Note: the PDK is modified. The flow below ran on ASAP7 with modified .lib files, in which the cells' delays, pin capacitances and power were randomly rescaled. The results are therefore not those of the original ASAP7. The other PDK files (.lef, .gds, wire RC) are unchanged.

$ cat src/rtl/stack_unit.sv
// LIFO operand stack with registered read port and sticky overflow/underflow flags.
// Define STACK_CIRC_EN to make a full-stack push overwrite the oldest entry instead of being refused.
module stack_unit #(
    parameter  int WIDTH = 8,
    parameter  int DEPTH = 16,
    localparam int AW    = $clog2(DEPTH)
) (
    input  logic             clk,
    input  logic             rst,
    input  logic             push,
    input  logic             pop,
    input  logic             tos,
    input  logic [WIDTH-1:0] din,
    output logic [WIDTH-1:0] dout,
    output logic [AW:0]      count,
    output logic             empty,
    output logic             full,
    output logic             overflow,
    output logic             underflow
);
    localparam logic [AW:0]   SP_FULL = (AW+1)'(DEPTH);
    localparam logic [AW:0]   SP_ONE  = (AW+1)'(1);
    localparam logic [AW-1:0] IDX_ONE = AW'(1);

    logic [WIDTH-1:0] mem_q [DEPTH];
    logic [AW:0]      sp_q, sp_d;
    logic [WIDTH-1:0] dout_q, dout_d;
    logic             ovf_q, ovf_d;
    logic             unf_q, unf_d;
    logic [AW-1:0]    base, top_idx, wr_idx, wa;
    logic [WIDTH-1:0] top_data;
    logic             we, is_empty, is_full;

`ifdef STACK_CIRC_EN
    logic [AW-1:0] bp_q, bp_d;
    assign base = bp_q;
`else
    assign base = '0;
`endif

    assign is_empty = (sp_q == '0);
    assign is_full  = (sp_q == SP_FULL);
    // Low AW bits of sp wrap to 0 when full, so wr_idx is also the oldest slot then.
    assign top_idx  = base + sp_q[AW-1:0] - IDX_ONE;
    assign wr_idx   = base + sp_q[AW-1:0];
    assign top_data = mem_q[top_idx];

    always_comb begin
        sp_d   = sp_q;
        dout_d = dout_q;
        ovf_d  = ovf_q;
        unf_d  = unf_q;
        we     = 1'b0;
        wa     = wr_idx;
`ifdef STACK_CIRC_EN
        bp_d   = bp_q;
`endif
        if (push && pop && !is_empty) begin
            we     = 1'b1;
            wa     = top_idx;
            dout_d = top_data;
        end else if (push) begin
            if (tos && !is_empty) dout_d = top_data;
            if (!is_full) begin
                we   = 1'b1;
                sp_d = sp_q + SP_ONE;
            end else begin
                ovf_d = 1'b1;
`ifdef STACK_CIRC_EN
                we    = 1'b1;
                bp_d  = bp_q + IDX_ONE;
`endif
            end
        end else if (pop || tos) begin
            if (is_empty) begin
                unf_d = 1'b1;
            end else begin
                dout_d = top_data;
                if (pop) sp_d = sp_q - SP_ONE;
            end
        end
    end

    always_ff @(posedge clk) begin
        if (!rst) begin
            sp_q   <= '0;
            dout_q <= '0;
            ovf_q  <= 1'b0;
            unf_q  <= 1'b0;
`ifdef STACK_CIRC_EN
            bp_q   <= '0;
`endif
        end else begin
            sp_q   <= sp_d;
            dout_q <= dout_d;
            ovf_q  <= ovf_d;
            unf_q  <= unf_d;
`ifdef STACK_CIRC_EN
            bp_q   <= bp_d;
`endif
        end
    end

    // Storage is never cleared; reset only blocks the write.
    always_ff @(posedge clk) begin
        if (rst && we) mem_q[wa] <= din;
    end

    assign dout      = dout_q;
    assign count     = sp_q;
    assign empty     = is_empty;
    assign full      = is_full;
    assign overflow  = ovf_q;
    assign underflow = unf_q;
endmodule

$ cat config.mk
export PLATFORM = asap7
export DESIGN_NAME = stack_unit
export DESIGN_NICKNAME = d
export VERILOG_FILES = /design/src/rtl/stack_unit.sv
export SDC_FILE = /design/constraint.sdc
export NUM_CORES = 1
export LEC_CHECK = 0
export BUFFER_PORTS_ARGS = -buffer_cell BUFx2_ASAP7_75t_R
export CORE_MARGIN = 1
export CORE_UTILIZATION = 32
export CORNER = TC
export DETAILED_ROUTE_END_ITERATION = 10
export PLACE_DENSITY = 0.54
export SYNTH_ARGS = -nofsm -noshare
export SYNTH_HDL_FRONTEND = slang
export SYNTH_SLANG_ARGS = --single-unit
export TC_NLDM_LIB_FILES = /design/modified/asap7sc7p5t_AO_RVT_TT_nldm_211120.lib /design/modified/asap7sc7p5t_INVBUF_RVT_TT_nldm_220122.lib /design/modified/asap7sc7p5t_OA_RVT_TT_nldm_211120.lib /design/modified/asap7sc7p5t_SIMPLE_RVT_TT_nldm_211120.lib /design/modified/asap7sc7p5t_SEQ_RVT_TT_nldm_220123.lib
export TNS_END_PERCENT = 30
$ cat constraint.sdc
# times in ps, capacitances in fF
create_clock -name clk -period 634 [get_ports clk]
set_clock_uncertainty 15 [all_clocks]
set_input_delay 126.8 -clock clk [delete_from_list [all_inputs] [get_ports clk]]
set_output_delay 126.8 -clock clk [all_outputs]
set_load 0.5 [all_outputs]
$ cat asap7_excerpts/config.mk
# From asap7/config.mk (excerpt)
# A value set with ?= is a default, which the design's own settings replace.
export DONT_USE_CELLS          = *x1p*_ASAP7* *xp*_ASAP7*
export DONT_USE_CELLS          += SDF* ICG*
export IO_PLACER_H             ?= M4
export IO_PLACER_V             ?= M5
export PLACE_DENSITY ?= 0.60
export MIN_ROUTING_LAYER       ?= M2
export MIN_CLK_ROUTING_LAYER   ?= M4
export MAX_ROUTING_LAYER       ?= M7
$ cat asap7_excerpts/tech.lef
# From asap7/lef/asap7_tech_1x_201209.lef (excerpt)
LAYER M2
  TYPE ROUTING ;
  DIRECTION HORIZONTAL ;
  WIDTH 0.018 ;
  PITCH 0.045 0.036 ;
END M2
LAYER M3
  TYPE ROUTING ;
  DIRECTION VERTICAL ;
  PITCH 0.036 ;
  WIDTH 0.018 ;
END M3
LAYER M4
  TYPE ROUTING ;
  DIRECTION HORIZONTAL ;
  PITCH 0.048 ;
  WIDTH 0.024 ;
END M4
LAYER M5
  TYPE ROUTING ;
  DIRECTION VERTICAL ;
  PITCH 0.048 ;
  WIDTH 0.024 ;
END M5
LAYER M6
  TYPE ROUTING ;
  DIRECTION HORIZONTAL ;
  PITCH 0.064 ;
  WIDTH 0.032 ;
END M6
LAYER M7
  TYPE ROUTING ;
  DIRECTION VERTICAL ;
  PITCH 0.064 ;
  WIDTH 0.032 ;
  TYPE ROUTING ;
  DIRECTION VERTICAL ;
END M7
# From asap7/lef/asap7sc7p5t_28_R_1x_220121a.lef (excerpt)
SITE asap7sc7p5t
  CLASS CORE ;
  SIZE 0.054 BY 0.270 ;
END asap7sc7p5t
$ cat asap7_excerpts/setRC.tcl
# From asap7/setRC.tcl (excerpt)
# Resistance in kohm and capacitance in fF, per um of wire. Final timing uses extracted values instead.
set_layer_rc -layer M2 -resistance 4.62311E-02 -capacitance 1.84542E-01
set_layer_rc -layer M3 -resistance 3.63251E-02 -capacitance 1.53955E-01
set_layer_rc -layer M4 -resistance 2.03083E-02 -capacitance 1.89434E-01
set_layer_rc -layer M5 -resistance 1.93005E-02 -capacitance 1.71593E-01
set_layer_rc -layer M6 -resistance 1.18619E-02 -capacitance 1.76146E-01
set_layer_rc -layer M7 -resistance 1.25311E-02 -capacitance 1.47030E-01
set_wire_rc -signal -resistance 3.23151E-02 -capacitance 1.73323E-01
set_wire_rc -clock -resistance 5.13971E-02 -capacitance 1.44549E-01
$ cat asap7_excerpts/modified/cells.lib
/* modified .lib: these are not the original PDK's values */
/* Excerpt of the modified library that the flow read. Cells: for some kinds of gate, the type with
   the most total area after synthesis of the first run. It also covers part of the worst setup path
   after layout of the first run. Delay tables are given for some arcs of that path, cut to the rows
   and columns near its slews and loads. The other tables are samples, cut to their first index
   points. Units and nominal conditions, the same in each file, are given once. Other cells,
   attributes and tables are omitted. */
/* /design/modified/asap7sc7p5t_AO_RVT_TT_nldm_211120.lib (modified) */
library (asap7sc7p5t_AO_RVT_TT_nldm_211120) {
  delay_model : table_lookup;
  capacitive_load_unit (1,ff);
  leakage_power_unit : "1pW";
  time_unit : "1ps";
  voltage_unit : "1V";
  nom_voltage : 0.7;
  lu_table_template (delay_template_7x7_x1) {
    variable_1 : input_net_transition;
    variable_2 : total_output_net_capacitance;
  }
  cell (AO21x1_ASAP7_75t_R) {
    area : 0.08748;
    leakage_power () {
      value : 103.133;
    }
    pin (Y) {
      direction : output;
      function : "(A1 * A2) + (B)";
      timing () {
        related_pin : "A1";
        timing_sense : positive_unate;
        timing_type : combinational;
        cell_rise (delay_template_7x7_x1) {
          index_1 ("5, 10");
          index_2 ("0.72, 1.44");
          values ( \
            "25.0745, 29.9959", \
            "26.7406, 31.6597" \
          );
        }
      }
    }
    pin (A1) {
      direction : input;
      capacitance : 0.494862;
    }
    pin (A2) {
      direction : input;
      capacitance : 0.507318;
    }
    pin (B) {
      direction : input;
      capacitance : 0.507956;
    }
  }
}
/* /design/modified/asap7sc7p5t_INVBUF_RVT_TT_nldm_220122.lib (modified) */
library (asap7sc7p5t_INVBUF_RVT_TT_nldm_211120) {
  lu_table_template (delay_template_7x7_x1) {
    variable_1 : input_net_transition;
    variable_2 : total_output_net_capacitance;
  }
  cell (BUFx2_ASAP7_75t_R) {
    area : 0.0729;
    leakage_power () {
      value : 64.1202;
    }
    pin (Y) {
      direction : output;
      function : "A";
      timing () {
        related_pin : "A";
        timing_sense : positive_unate;
        timing_type : combinational;
        cell_rise (delay_template_7x7_x1) {
          index_1 ("10, 20, 40");
          index_2 ("1.44, 2.88");
          values ( \
            "27.271, 32.0016", \
            "31.9791, 36.7416", \
            "39.7859, 44.6976" \
          );
        }
      }
    }
    pin (A) {
      direction : input;
      capacitance : 0.566336;
    }
  }
  cell (BUFx3_ASAP7_75t_R) {
    area : 0.08748;
    pin (Y) {
      direction : output;
      function : "A";
      timing () {
        related_pin : "A";
        timing_sense : positive_unate;
        timing_type : combinational;
        cell_rise (delay_template_7x7_x1) {
          index_1 ("40, 80");
          index_2 ("2.88, 5.76");
          values ( \
            "40.4194, 46.5545", \
            "50.7717, 56.9637" \
          );
        }
      }
    }
    pin (A) {
      direction : input;
      capacitance : 0.667365;
    }
  }
  cell (INVx1_ASAP7_75t_R) {
    area : 0.04374;
    leakage_power () {
      value : 25.0678;
    }
    pin (Y) {
      direction : output;
      function : "!A";
      timing () {
        related_pin : "A";
        timing_sense : negative_unate;
        timing_type : combinational;
        cell_rise (delay_template_7x7_x1) {
          index_1 ("5, 10");
          index_2 ("0.72, 1.44");
          values ( \
            "8.56487, 12.2032", \
            "10.7872, 14.4037" \
          );
        }
      }
    }
    pin (A) {
      direction : input;
      capacitance : 0.607529;
    }
  }
}
/* /design/modified/asap7sc7p5t_OA_RVT_TT_nldm_211120.lib (modified) */
library (asap7sc7p5t_OA_RVT_TT_nldm_211120) {
  lu_table_template (delay_template_7x7_x1) {
    variable_1 : input_net_transition;
    variable_2 : total_output_net_capacitance;
  }
  power_lut_template (power_template_7x7_x1) {
    variable_1 : input_transition_time;
    variable_2 : total_output_net_capacitance;
  }
  cell (OA21x2_ASAP7_75t_R) {
    area : 0.10206;
    leakage_power () {
      value : 97.8021;
    }
    pin (Y) {
      direction : output;
      function : "(A1 * B) + (A2 * B)";
      timing () {
        related_pin : "A1";
        timing_sense : positive_unate;
        timing_type : combinational;
        cell_rise (delay_template_7x7_x1) {
          index_1 ("5, 10");
          index_2 ("1.44, 2.88, 5.76");
          values ( \
            "30.2903, 35.5863, 44.7784", \
            "32.4743, 37.7667, 46.9475" \
          );
        }
      }
      internal_power () {
        related_pin : "B";
        when : "(!A1 * A2)";
        rise_power (power_template_7x7_x1) {
          index_1 ("5, 10");
          index_2 ("1.44, 2.88");
          values ( \
            "0.173348, 0.181725", \
            "0.169653, 0.177777" \
          );
        }
      }
    }
    pin (A1) {
      direction : input;
      capacitance : 0.54359;
    }
    pin (A2) {
      direction : input;
      capacitance : 0.573193;
    }
    pin (B) {
      direction : input;
      capacitance : 0.561201;
    }
  }
}
/* /design/modified/asap7sc7p5t_SIMPLE_RVT_TT_nldm_211120.lib (modified) */
library (asap7sc7p5t_SIMPLE_RVT_TT_nldm_211120) {
  lu_table_template (delay_template_7x7_x1) {
    variable_1 : input_net_transition;
    variable_2 : total_output_net_capacitance;
  }
  power_lut_template (power_template_7x7_x1) {
    variable_1 : input_transition_time;
    variable_2 : total_output_net_capacitance;
  }
  cell (AND2x2_ASAP7_75t_R) {
    area : 0.08748;
    leakage_power () {
      value : 70.3994;
    }
    pin (Y) {
      direction : output;
      function : "(A * B)";
      timing () {
        related_pin : "B";
        timing_sense : positive_unate;
        timing_type : combinational;
        cell_rise (delay_template_7x7_x1) {
          index_1 ("20, 40, 80");
          index_2 ("1.44, 2.88, 5.76");
          values ( \
            "49.3847, 56.7212, 69.6139", \
            "59.8305, 67.3464, 80.3875", \
            "73.6469, 81.2446, 94.3855" \
          );
        }
      }
    }
    pin (A) {
      direction : input;
      capacitance : 0.44466;
    }
    pin (B) {
      direction : input;
      capacitance : 0.484216;
    }
  }
  cell (AND4x2_ASAP7_75t_R) {
    area : 0.11664;
    pin (Y) {
      direction : output;
      function : "(A * B * C * D)";
      timing () {
        related_pin : "D";
        timing_sense : positive_unate;
        timing_type : combinational;
        cell_rise (delay_template_7x7_x1) {
          index_1 ("40, 80");
          index_2 ("2.88, 5.76");
          values ( \
            "94.0226, 109.737", \
            "103.127, 119.153" \
          );
        }
      }
    }
    pin (A) {
      direction : input;
      capacitance : 0.546574;
    }
    pin (B) {
      direction : input;
      capacitance : 0.507063;
    }
    pin (C) {
      direction : input;
      capacitance : 0.504788;
    }
    pin (D) {
      direction : input;
      capacitance : 0.520551;
    }
  }
  cell (FAx1_ASAP7_75t_R) {
    area : 0.20412;
    leakage_power () {
      value : 152.776;
    }
    pin (CON) {
      direction : output;
      function : "(!A * !B) + (!A * !CI) + (!B * !CI)";
      timing () {
        related_pin : "A";
        timing_sense : negative_unate;
        timing_type : combinational;
        cell_rise (delay_template_7x7_x1) {
          index_1 ("5, 10, 20");
          index_2 ("0.72, 1.44");
          values ( \
            "28.3668, 36.688", \
            "30.7296, 39.1303", \
            "34.9577, 43.3478" \
          );
        }
      }
    }
    pin (SN) {
      direction : output;
      function : "(A * B * !CI) + (A * !B * CI) + (!A * B * CI) + (!A * !B * !CI)";
    }
    pin (A) {
      direction : input;
      capacitance : 1.93658;
    }
    pin (B) {
      direction : input;
      capacitance : 2.11651;
    }
    pin (CI) {
      direction : input;
      capacitance : 1.58413;
    }
  }
  cell (NAND2x1_ASAP7_75t_R) {
    area : 0.08748;
    leakage_power () {
      value : 74.8131;
    }
    pin (Y) {
      direction : output;
      function : "(!A) + (!B)";
      timing () {
        related_pin : "A";
        timing_sense : negative_unate;
        timing_type : combinational;
        cell_rise (delay_template_7x7_x1) {
          index_1 ("5, 10");
          index_2 ("0.72, 1.44");
          values ( \
            "15.7732, 20.2788", \
            "18.3806, 23.0341" \
          );
        }
      }
      internal_power () {
        related_pin : "B";
        rise_power (power_template_7x7_x1) {
          index_1 ("5, 10, 20");
          index_2 ("0.72, 1.44");
          values ( \
            "0.199712, 0.207656", \
            "0.191855, 0.198079", \
            "0.184083, 0.188819" \
          );
        }
      }
    }
    pin (A) {
      direction : input;
      capacitance : 0.871361;
    }
    pin (B) {
      direction : input;
      capacitance : 0.871491;
    }
  }
  cell (NOR2x1_ASAP7_75t_R) {
    area : 0.08748;
    leakage_power () {
      value : 49.2377;
    }
    pin (Y) {
      direction : output;
      function : "(!A * !B)";
      timing () {
        related_pin : "A";
        timing_sense : negative_unate;
        timing_type : combinational;
        cell_rise (delay_template_7x7_x1) {
          index_1 ("5, 10");
          index_2 ("0.72, 1.44");
          values ( \
            "17.0929, 22.2601", \
            "19.8621, 25.07" \
          );
        }
      }
    }
    pin (A) {
      direction : input;
      capacitance : 0.971319;
    }
    pin (B) {
      direction : input;
      capacitance : 0.986665;
    }
  }
  cell (OR3x1_ASAP7_75t_R) {
    area : 0.08748;
    leakage_power () {
      value : 45.4418;
    }
    pin (Y) {
      direction : output;
      function : "(A) + (B) + (C)";
      timing () {
        related_pin : "A";
        timing_sense : positive_unate;
        timing_type : combinational;
        cell_rise (delay_template_7x7_x1) {
          index_1 ("5, 10, 20");
          index_2 ("0.72, 1.44, 2.88");
          values ( \
            "17.8283, 21.9291, 29.7221", \
            "20.0737, 24.1668, 31.9721", \
            "23.9262, 28.0292, 35.8431" \
          );
        }
      }
    }
    pin (A) {
      direction : input;
      capacitance : 0.763047;
    }
    pin (B) {
      direction : input;
      capacitance : 0.71345;
    }
    pin (C) {
      direction : input;
      capacitance : 0.713819;
    }
  }
  cell (XNOR2x2_ASAP7_75t_R) {
    area : 0.16038;
    leakage_power () {
      value : 156.114;
    }
    pin (Y) {
      direction : output;
      function : "(A * B) + (!A * !B)";
      timing () {
        related_pin : "A";
        timing_sense : positive_unate;
        timing_type : combinational;
        when : "B";
        cell_rise (delay_template_7x7_x1) {
          index_1 ("5, 10");
          index_2 ("1.44, 2.88, 5.76");
          values ( \
            "44.0179, 51.4465, 64.2039", \
            "46.3387, 53.7664, 66.5263" \
          );
        }
      }
    }
    pin (A) {
      direction : input;
      capacitance : 1.08937;
    }
    pin (B) {
      direction : input;
      capacitance : 1.05319;
    }
  }
}
/* /design/modified/asap7sc7p5t_SEQ_RVT_TT_nldm_220123.lib (modified) */
library (asap7sc7p5t_SEQ_RVT_TT_nldm_220123) {
  lu_table_template (delay_template_7x7) {
    variable_1 : input_net_transition;
    variable_2 : total_output_net_capacitance;
  }
  power_lut_template (passive_power_template_7x1) {
    variable_1 : input_transition_time;
  }
  cell (DFFHQNx1_ASAP7_75t_R) {
    area : 0.2916;
    leakage_power () {
      value : 156.221;
    }
    pin (QN) {
      direction : output;
      function : "IQN";
    }
    pin (CLK) {
      direction : input;
      capacitance : 0.469989;
      internal_power () {
        when : "(!D * !QN)";
        fall_power (passive_power_template_7x1) {
          index_1 ("5, 10, 20");
          values ( \
            "0.711558, 0.707302, 0.699987" \
          );
        }
      }
    }
    pin (D) {
      direction : input;
      capacitance : 0.553234;
    }
    ff (IQN,IQNN) {
      clocked_on : "CLK";
      next_state : "!D";
    }
  }
  cell (DFFHQNx2_ASAP7_75t_R) {
    area : 0.30618;
    pin (QN) {
      direction : output;
      function : "IQN";
      timing () {
        related_pin : "CLK";
        timing_sense : non_unate;
        timing_type : rising_edge;
        cell_rise (delay_template_7x7) {
          index_1 ("20, 40, 80");
          index_2 ("1.44, 2.88");
          values ( \
            "120.005, 131.553", \
            "131.033, 142.555", \
            "146.293, 157.848" \
          );
        }
      }
    }
    pin (CLK) {
      direction : input;
      capacitance : 0.47011;
    }
    pin (D) {
      direction : input;
      capacitance : 0.553439;
    }
    ff (IQN,IQNN) {
      clocked_on : "CLK";
      next_state : "!D";
    }
  }
}
(results with the modified .lib)
==> Yosys cells after proc, flatten, opt, wreduce, memory -nomap -nowiden <==
Memory sizes are Yosys's and may differ from the RTL's.
Index checks and enable logic that the tools add are counted.
{ "totals": {"ff_bits": 15, "ramBits": 128, "input_bits": 13, "output_inout_bits": 17, "wordCells": 45, "n_memories": 1} }
{ "memory_table": {"columns": ["memory", "words", "word_bits", "rd", "rd_ports_with_merged_regs", "wr", "line", "text"], "rows": [
  ["mem_q", 16, 8, 1, 0, 1, "25", "logic [WIDTH-1:0] mem_q [DEPTH];"]
]} }
{ "classes": {"addsub": 3, "n_eq_ne": 5, "muxes": 16, "bitwise": 2, "n_reduce_logical": 14} }
{ "ops": {"columns": ["operator", "count"], "rows": [
  ["2-to-1 mux 8 bit", 5],
  ["2-to-1 mux 5 bit", 5],
  ["AND reduction 3 bit", 2],
  ["adder 5 x 1 -> 5 bit (second input constant)", 1],
  ["== test 5 bit (second input constant)", 1],
  ["zero test 5 bit", 1],
  ["2-to-1 mux 1 bit", 5],
  ["AND reduction 5 bit", 1],
  ["subtractor 5 x 1 -> 5 bit (second input constant)", 1],
  ["logical AND 1 bit", 4],
  ["2-to-1 mux 4 bit", 1],
  ["!= test 2 bit (second input constant)", 2],
  ["AND reduction 4 bit", 1],
  ["nonzero test 2 bit", 2],
  ["subtractor 4 x 1 -> 4 bit (second input constant)", 1],
  ["!= test 3 x 1 -> 1 bit (second input constant)", 1],
  ["!= test 3 x 2 -> 1 bit (second input constant)", 1],
  ["nonzero test 3 bit", 1],
  ["inverter 1 bit", 2],
  ["zero test 1 bit", 1],
  ["logical OR 1 bit", 1]
]} }

==> Longest topological paths before layout <==
Gate-level depths: netlist of the first run.
{ "depth": {"word_depth": 7, "ltp_mapped": 9} }

==> Least setup slack after synthesis of the first run <==
OpenSTA, ideal clock, no wires.
{ "synth_path": {"path_type": "register to register", "from": "register sp_q[1] (netlist: count[1])", "to": "register sp_q[2] (netlist: count[2])", "setup_time_ps": 43.3, "arrival_ps": 586.5, "t_required_ps": 575.7, "setup_slack_ps": -10.7, "stages_incl_launch_ff": 9, "path_buffers": 2, "synth_period_minus_slack_ps": 644.7, "path_cell_list": "DFFHQNx1 > INVx1 > BUFx2 > BUFx2 > FAx1 > XOR2x2 > AND3x1 > XNOR2x2 > AND2x2"} }
{ "synth_via": {"elab_chain_len": 5, "word_cells_on_any_way": 15} }
{ "synth_lines": {"columns": ["item", "line", "text"], "rows": [
  ["start, declared", "26", "logic [AW:0] sp_q, sp_d;"],
  ["start signal, assigned", "94", "sp_q <= sp_d;"],
  ["subtractor 5 x 1 -> 5 bit / zero test 5 bit (equally long branches)", "79, 41", null],
  ["2-to-1 mux 5 bit / zero test 1 bit (equally long branches)", "79, 58", null],
  ["2-to-1 mux 5 bit / logical AND 1 bit (equally long branches)", "75, 58", null],
  ["2-to-1 mux 5 bit / inverter 1 bit (equally long branches)", null, null],
  ["2-to-1 mux 5 bit / AND reduction 5 bit (equally long branches)", null, null]
]} }
Several ways; a longest one is shown, not always the timed one. The select of a mux whose other input is x is not followed.
A chain may end at the register's enable or synchronous reset.

==> Worst setup path after layout of the first run <==
{ "layout_path": {"from": "register sp_q[0] (netlist: count[0])", "to": "output full"} }
{ "layout_via": {"elab_chain_len": 1} }
{ "layout_lines": {"columns": ["item", "line", "text"], "rows": [
  ["== test 5 bit", "42", "assign is_full = (sp_q == SP_FULL);"],
  ["end, declared", "17", "output logic full,"]
]} }
No other way between the ends.

==> The excerpt's cells in the synthesized netlist of the first run <==
{ "synth_cells_by_type": {"columns": ["cell_type", "count", "area_um2"], "rows": [
  ["DFFHQNx1", 143, 41.699],
  ["OA21x2", 93, 9.492],
  ["NAND2x1", 98, 8.573],
  ["AO21x1", 63, 5.511],
  ["AND2x2", 40, 3.499],
  ["BUFx2", 43, 3.135],
  ["NOR2x1", 34, 2.974],
  ["INVx1", 46, 2.012],
  ["OR3x1", 16, 1.400],
  ["XNOR2x2", 8, 1.283],
  ["BUFx3", 8, 0.700],
  ["FAx1", 1, 0.204],
  ["AND4x2", 1, 0.117],
  ["other types (25)", 155, 20.441],
  ["total", 749, 101.039]
]} }

==> Slew, load and delay along the final worst setup path of the first run <==
With extracted wires. A load is pins plus wire; the timer also models wire resistance, so a delay can differ from the table's value at that load.
{ "layout_path_start": {"path_type": "register to output", "launch_clock_arrival_ps": 129.0} }
{ "layout_path_arcs": {"columns": ["cell_type", "pins", "edge_in_out", "wire_delay_in_ps", "input_slew_ps", "fanout", "load_fF", "arc_delay_ps", "out_arrival_ps"], "rows": [
  ["DFFHQNx2", "CLK->QN", "rise->rise", 0.0, 24.5, 3, 2.13, 128.0, 257.0],
  ["AND4x2", "D->Y", "rise->rise", 0.1, 50.3, 2, 3.00, 96.8, 354.0],
  ["BUFx3", "A->Y", "rise->rise", 0.5, 50.3, 6, 4.42, 46.3, 400.8],
  ["AND2x2", "B->Y", "rise->rise", 0.2, 26.7, 1, 0.61, 48.6, 449.6],
  ["BUFx2", "A->Y", "rise->rise", 0.0, 18.5, 1, 0.62, 28.5, 478.2]
]} }
{ "layout_capture": {"arrival_ps": 478.2, "t_required_ps": 492.2, "setup_slack_ps": 14.0} }

(results with the modified .lib)
==> results.py, run 1 <==
metrics = {
    "status": {
        "status": "completed",
    },
    "critical_path": {
        "critPathMaxFanout": 6,
        "worstPathArrival_ps": 478,
        "worstSetupStartpointType": "flip-flop",
        "crit_slowest_cell": "DFFHQNx2",
        "path_cells": "AND4x2 -> BUFx3 -> AND2x2 -> BUFx2",
        "required_ps": 492,
        "crit_type": "reg2out",
        "end_kind": "output port",
        "rrSetupSlack_ps": 19,
        "slowest_delay_ps": 128,
    },
    "placement": {
        "dpl.hpwl_mm": 1.49,
        "dp_slack_ps": 18.4,
        "place.gp.congestion": 0.557,
        "numPortBuffers": 29,
    },
    "routing": {
        "wl_m4_um": 143,
        "top_layer": "M5",
        "route.final.wire_length_mm": 2.19,
        "first_pass_iters": 4,
        "drt_iter0_drc": 164,
        "wl_per_cell_um": 2.39,
        "vias": 6712,
        "ant_nets": 0,
        "viasPerCell": 7.32,
        "drc": 0,
        "m3WireLength_um": 955,
        "wl_m2_mm": 1.06,
    },
    "synth": {
        "synth_seq_cells": 143,
        "syn-instance-count": 749,
        "netlist-cell-type-count": 38,
        "yosys_warnings": 1,
        "syn_nets": 763,
        "ys_seq_area_frac": 0.413,
        "avgSynthCellArea_um2": 0.135,
        "synth_top_area_cell": "DFFHQNx1",
        "synth-main-ff-cell": "DFFHQNx1",
        "synth.area.top_cells": "DFFHQNx1 41%, OA21x2 9.4%, NAND2x1 8.5%",
        "synthesis.area_um2": 101,
        "yosys.area.top_type_share": 0.413,
        "async_reset_ff_frac": 0,
    },
    "clocking": {
        "cts-root-buf": "BUFx4",
        "cts_tree": "built",
        "clkLatencyLatePin_ps": 131,
        "cts.sinks": 143,
        "cts_hold_buf": 0,
        "cts_buffer_depth": 2,
        "cts_buffers": 17,
        "ctsHtreeMaxLevel": 4,
        "clk_pin_slew_worst_paths_ps": 25,
    },
    "pwr": {
        "p_leak_nw": 60.7,
        "p_per_area_mw_per_mm2": 13900,
        "vdd_drop_max_uv": 3070,
    },
    "finish": {
        "num_antenna_cells": 0,
        "drive_gt1_frac": 0.390,
        "area_delta_synth_final_pct": 9.77,
        "final_util": 0.357,
        "nets": 788,
        "multiInputGateArea_um2": 52.7,
        "fillerInstances": 1472,
        "regArea_um2": 41.7,
        "mostFrequentLayoutCells": "140 x DFFHQNx1, 98 x NAND2x1, 93 x OA21x2, 63 x AO21x1, 44 x INVx1",
        "final_common_cell": "DFFHQNx1",
    },
    "hold_path": {
        "hold_path.class": "in2reg",
    },
    "timing": {
        "fin_tns_setup_ps": 0,
        "drv_slew": 0,
        "rsz0062_at_grt": "yes",
        "relSlewSlack": 0.436,
        "min_period_ps": 620,
        "finalSetupViolCount": 0,
        "tightestPinTransition_ps": 181,
        "finalHoldViolCount": 0,
        "finalWorstSetupSlack_ps": 14.0,
        "timing.fmax_mhz": 1610,
        "whs_ps": 35.0,
        "finalCritPeriodShare": 0.978,
    },
    "floorplan": {
        "num_io_pins": 30,
        "die-width_um": 19.8,
        "initial_core_util": 0.325,
        "core_um2": 311,
        "die_h_um": 19.8,
        "dieArea_um2": 391,
        "num_rows": 65,
    },
    "grt": {
        "grt_max_degree": 29,
        "grtUsageTotal": 0.0689,
        "grt_pass1_wl_mm": 3.32,
        "first_global_vias": 5810,
        "overflow": 0,
    },
    "run": {
        "cap_violations": 0,
    },
}
[kinds of logic after synthesis]
family          count (synthesis)  share of synthesized area
compound gates                245                      0.284
xor+xnor                       10                     0.0159
fa+ha+maj                       1                    0.00202
buf+inv                       103                     0.0654
flops                         143                      0.413
simple gates                  247                      0.220
[cells in the mapped netlist, types with 3 or more instances]
library cell / instances
DFFHQNx1: 143
NAND2x1: 98
OA21x2: 93
AO21x1: 63
INVx1: 46
BUFx2: 43
AND2x2: 40
AND3x1: 34
NOR2x1: 34
AOI211x1: 17
OA211x2: 17
OR3x1: 16
AOI21x1: 10
AND4x1: 9
OA22x2: 9
AO222x2: 8
BUFx3: 8
OA31x2: 8
XNOR2x2: 8
OA222x2: 7
OR4x1: 5
AO21x2: 4
AO221x1: 3
BUFx6f: 3
NAND2x2: 3
OR2x2: 3
[cell type report]
| cell class | instances | area share |
|---|---|---|
| clock buffer | 19 | 0.0317 |
| clock inverter | 13 | 0.0170 |
| timing repair buffer | 62 | 0.0461 |
| inverter | 47 | 0.0192 |
| sequential | 143 | 0.376 |
| multi-input combinational | 503 | 0.475 |
| tap | 130 | 0.0342 |
[sequential cells by signal (all words and copies together), names as in the netlist]
register,flops
underflow,1
dout,8
count,5
overflow,1
mem_q,128
[worst max-delay path: cells and delay by family, from the launching register on]
family                 cells  cell delay (ps)
AND/OR/NAND/NOR            2              145
buffers and inverters      2               75
flip-flops                 1              128
[power breakdown]
part | switching, mW | internal [mW] | total [mW]
combinational | 0.265 | 0.375 | 0.639
clock | 0.120 | 0.147 | 0.268
sequential | 0.0650 | 0.574 | 0.639
[per-layer routing]
metal  track usage  vias to the layer above
M7               0                        -
M6               0                        0
M5          0.0156                        0
M4          0.0172                       29
M3           0.121                      283
M2           0.184                     3756
M1               -                     2644
[what timing repair did]
item                                    4_1_cts  5_1_grt
pin swaps                                     1        0
endpoints found under the setup margin        1        2
gates resized for setup                       0        1
setup buffers                                 1        0
[stage by stage]
step	total power, mW	instances	cell area, um2
CTS	1.55	917	111
global placement	1.30	884	105
floorplan	1.20	749	101
finish	1.55	917	111
global route	1.60	917	111
detailed placement	1.30	884	105
[final timing paths]
kind                          startpoint                endpoint  cells after the start
setup reg to reg   count[2]$_SDFFE_PN0P_  mem_q[11][5]$_DFFE_PP_                      6
hold reg to reg   underflow$_SDFFE_PN0P_  underflow$_SDFFE_PN0P_                      2
hold / removal                       rst  underflow$_SDFFE_PN0P_                      2
setup / recovery   count[0]$_SDFFE_PN0P_                    full                      4
(Power assumes the default switching activity.)
==> run 2, diff against run 1 <==
CELL_PAD_IN_SITES_DETAIL_PLACEMENT = 1   (was default)
CELL_PAD_IN_SITES_GLOBAL_PLACEMENT = 1   (was default)
PLACE_DENSITY = 0.62   (was 0.54)
(results with the modified .lib)
==> results.py, run 2 (synthesis gave the netlist of run 1 again) <==
metrics = {
    "critical_path": {
        "reg2reg_from": "count[1]$_SDFFE_PN0P_",
        "r2r_end": "dout[7]$_SDFFE_PN0P_",
        "end_kind": "output port",
        "crit_type": "reg2out",
        "worstPathArrival_ps": 482,
        "worstSetupStartpointType": "flip-flop",
        "rrSetupSlack_ps": 19,
        "r2r_cells": 7,
        "critPathMaxFanout": 4,
        "startpoint": "count[0]$_SDFFE_PN0P_",
        "required_ps": 492,
    },
    "finish": {
        "largest_reg_flops": 128,
        "num_antenna_cells": 0,
        "final_util": 0.361,
        "stdcell_count": 917,
        "postLayoutCellArea_um2": 112,
        "final_common_cell": "DFFHQNx1",
        "drive_gt1_frac": 0.393,
        "fillerInstances": 1736,
        "area_delta_synth_final_pct": 11.1,
        "regMostFlops": "mem_q",
        "mostFrequentLayoutCells": "140 x DFFHQNx1, 97 x NAND2x1, 93 x OA21x2, 63 x AO21x1, 44 x INVx1",
        "nets": 788,
    },
    "pwr": {
        "p_int_mw": 1.11,
        "power_frac_comb": 0.411,
        "switching_power_uw": 461,
        "vdd_drop_max_uv": 2950,
        "p_per_area_mw_per_mm2": 14000,
        "switching_share": 0.293,
        "clkPwrFrac": 0.184,
        "p_leak_nw": 61.5,
        "p_seq_frac": 0.406,
        "total_power_mw": 1.58,
    },
    "clocking": {
        "cts_buffer_depth": 2,
        "cts_tree": "built",
        "clkLatencyLatePin_ps": 133,
        "cts_buffers": 17,
        "cts.sinks": 143,
        "ctsHtreeMaxLevel": 4,
        "cts_hold_buf": 0,
        "cts-root-buf": "BUFx4",
        "clk_pin_slew_worst_paths_ps": 29,
    },
    "placement": {
        "dp_cells": 884,
        "numPortBuffers": 29,
        "place.gp.congestion": 0.589,
        "dp_slack_ps": 12.3,
        "place_area_um2": 106,
        "dpl.hpwl_mm": 1.58,
    },
    "grt": {
        "overflow": 0,
        "first_global_vias": 6057,
        "grtUsageTotal": 0.0712,
        "grt_pass1_wl_mm": 3.45,
        "grt_max_degree": 24,
    },
    "floorplan": {
        "num_rows": 65,
        "dieArea_um2": 391,
        "initial_core_util": 0.325,
        "num_io_pins": 30,
        "die-width_um": 19.8,
        "core_um2": 311,
        "die_h_um": 19.8,
    },
    "timing": {
        "drv_slew": 0,
        "timing.fmax_mhz": 1600,
        "tightestPinTransition_ps": 162,
        "fin_tns_setup_ps": 0,
        "finalHoldViolCount": 0,
        "min_period_ps": 624,
        "relSlewSlack": 0.494,
        "finalSetupViolCount": 0,
        "finalWorstSetupSlack_ps": 10.0,
        "finalCritPeriodShare": 0.984,
        "whs_ps": 42.6,
        "rsz0062_at_grt": "yes",
    },
    "routing": {
        "wl_per_cell_um": 2.46,
        "wl_m2_mm": 1.09,
        "drt_iter0_drc": 186,
        "ant_nets": 0,
        "first_pass_iters": 4,
        "viasPerCell": 7.32,
        "wl_m4_um": 115,
        "drc": 0,
        "m3WireLength_mm": 1.02,
        "top_layer": "M5",
        "vias": 6713,
        "route.final.wire_length_mm": 2.26,
    },
    "hold_path": {
        "hp-start": "din[0]",
        "hold_path.class": "in2reg",
        "hold_path_depth": 2,
        "min_to": "mem_q[6][0]$_DFFE_PP_",
    },
    "status": {
        "status": "completed",
    },
    "run": {
        "cap_violations": 0,
    },
}
-- run 2: worst max path at each step --
stage          depth (start not counted)  slack, ps                endpoint
5_1_grt                                4         -5                    full
3_3_place_gp                           7         17  mem_q[10][5]$_DFFE_PP_
3_5_place_dp                           7         12  mem_q[10][3]$_DFFE_PP_
2_1_floorplan                          7          8   mem_q[8][6]$_DFFE_PP_
6_report                               4         10                    full
4_1_cts                                4       -0.9                    full
-- run 2: cell type report --
cell class,count,area [um2],area share
Clock buffer,20,3.85,0.0343
Clock inverter,12,2.61,0.0232
Inverter,47,2.13,0.0190
Multi-Input combinational cell,503,52.9,0.471
Sequential cell,143,41.7,0.372
Tap cell,130,3.79,0.0338
Timing Repair Buffer,62,5.31,0.0473
-- run 2: per-layer routing --
metal  GRT usage  vias to the layer above
M7             0                        -
M6             0                        0
M5        0.0164                        0
M4        0.0172                       25
M3         0.131                      217
M2         0.183                     3827
M1             -                     2644
-- run 2: timing repair --
item,CTS,global route
endpoints found under the setup margin,2,10
gates resized for setup,3,2
setup buffers,0,1
pin swaps,1,1
-- run 2: worst max-delay path: stages (launching register included) --
cell      delay (ps)
DFFHQNx2         127
AND4x2           107
BUFx3             48
AND2x4            44
BUFx3             26
-- run 2: power by group through the flow --
stage                     registers (mW)  logic, mW  clock network [mW]
after floorplan                    0.648      0.552                   0
after global placement             0.657      0.641                   0
after detailed placement           0.656      0.645                   0
after CTS                          0.640      0.649               0.293
after global routing               0.646      0.678               0.302
final                              0.639      0.647               0.289
==> run 3, diff against run 2 <==
BUFFER_PORTS_ARGS = default   (was -buffer_cell BUFx2_ASAP7_75t_R)
DONT_BUFFER_PORTS = 1   (was default)
PLACE_DENSITY = 0.61   (was 0.62)
(results with the modified .lib)
==> results.py, run 3 (synthesis gave the netlist of run 1 again) <==
metrics = {
    "status": {
        "status": "completed",
    },
    "floorplan": {
        "num_io_pins": 30,
        "num_rows": 65,
        "die_h_um": 19.8,
        "initial_core_util": 0.325,
        "core_um2": 311,
        "dieArea_um2": 391,
        "die-width_um": 19.8,
    },
    "hold_path": {
        "hold_path.class": "in2reg",
        "hold_path_depth": 2,
    },
    "timing": {
        "drv_slew": 0,
        "min_period_ps": 626,
        "timing.fmax_mhz": 1600,
        "rsz0062_at_grt": "yes",
        "tightestPinTransition_ps": 186,
        "finalWorstSetupSlack_ps": 7.92,
        "relSlewSlack": 0.419,
        "finalCritPeriodShare": 0.988,
        "finalHoldViolCount": 0,
        "finalSetupViolCount": 0,
    },
    "critical_path": {
        "r2r_cells": 7,
        "crit_type": "reg2out",
        "worstSetupStartpointType": "flip-flop",
        "worstPathArrival_ps": 484,
        "required_ps": 492,
        "end_kind": "output port",
        "critPathMaxFanout": 6,
    },
    "grt": {
        "grt_max_degree": 32,
        "grtUsageTotal": 0.0806,
        "first_global_vias": 6202,
        "overflow": 0,
        "grt_pass1_wl_mm": 3.81,
    },
    "clocking": {
        "clk_pin_slew_worst_paths_ps": 27,
        "cts-root-buf": "BUFx4",
        "cts_buffer_depth": 2,
        "cts_tree": "built",
        "clkLatencyLatePin_ps": 133,
        "post-cts-setup-buffers": 0,
        "cts_buffers": 17,
        "cts.sinks": 143,
        "ctsHtreeMaxLevel": 4,
    },
    "routing": {
        "drc": 0,
        "first_pass_iters": 4,
        "route.final.wire_length_mm": 2.59,
        "wl_m4_um": 165,
        "viasPerCell": 7.69,
        "m3WireLength_mm": 1.27,
        "ant_nets": 0,
        "wl_per_cell_um": 2.87,
        "drt_iter0_drc": 150,
        "vias": 6932,
        "wl_m2_mm": 1.12,
    },
    "finish": {
        "area_delta_synth_final_pct": 9.73,
        "regMostFlops": "mem_q",
        "final_util": 0.357,
        "largest_reg_flops": 128,
        "num_antenna_cells": 0,
        "postLayoutCellArea_um2": 111,
        "mostFrequentLayoutCells": "140 x DFFHQNx1, 97 x NAND2x1, 93 x OA21x2, 63 x AO21x1, 44 x INVx1",
        "stdcell_count": 901,
        "drive_gt1_frac": 0.381,
        "final_common_cell": "DFFHQNx1",
        "nets": 772,
    },
    "run": {
        "cap_violations": 0,
    },
    "placement": {
        "numPortBuffers": 0,
        "dpl.hpwl_mm": 1.72,
        "dp_slack_ps": -15.7,
        "place.gp.congestion": 0.592,
        "place_area_um2": 103,
        "dp_cells": 846,
    },
    "pwr": {
        "vdd_drop_max_uv": 2870,
        "p_leak_nw": 60.4,
        "p_per_area_mw_per_mm2": 14100,
    },
}
-- run 3: repair_timing --
| action | in CTS | in global routing |
|---|---|---|
| setup endpoints to repair | 13 | 36 |
| hold endpoints to repair | 122 | 11 |
| resized for setup | 2 | 6 |
| hold buffers | 15 | 7 |
| cloned | 0 | 1 |
| pin swaps | 0 | 1 |
-- run 3: critical path: stages, from the launching register on --
cell and delay [ps]:
DFFHQNx2 152, AND4x2 102, BUFx3 46, AND2x2 51
-- run 3: area by class of cell --
class	count	area (um2)
Timing Repair Buffer	45	3.82
Clock inverter	13	2.64
Fill cell	1654	200
Tap cell	130	3.79
Multi-Input combinational cell	504	53.0
Sequential cell	143	41.7
Clock buffer	19	3.78
Inverter	47	2.13
-- run 3: worst paths after layout --
| check | start | endpoint | slack (ps) |
|---|---|---|---|
| max | count[1]$_SDFFE_PN0P_ | full | 8 |
| min | push | overflow$_SDFFE_PN0P_ | 7 |
| max reg2reg | count[1]$_SDFFE_PN0P_ | mem_q[3][5]$_DFFE_PP_ | 12 |
| min reg2reg | mem_q[14][4]$_DFFE_PP_ | mem_q[14][4]$_DFFE_PP_ | 109 |
-- run 3: metrics by stage --
| step | hold WS, ps | TNS, ps | total power [mW] |
|---|---|---|---|
| after floorplan | 106 | 0 | 1.20 |
| after global placement | 108 | -34.8 | 1.27 |
| after detailed placement | 109 | -78.6 | 1.28 |
| after CTS | 0.112 | 0 | 1.56 |
| after global routing | 0.812 | -15.9 | 1.61 |
| final | 7.32 | 0 | 1.56 |
-- run 3: metal layers --
metal | share of wire | track usage
M7 | 0 | 0
M6 | 0 | 0
M5 | 0.011 | 0.0142
M4 | 0.064 | 0.0204
M3 | 0.49 | 0.159
M2 | 0.43 | 0.198
-- run 3: report_power, final --
group,internal [mW],switching (mW)
combinational,0.359,0.269
sequential,0.574,0.0704
clock,0.161,0.128
total,1.09,0.468
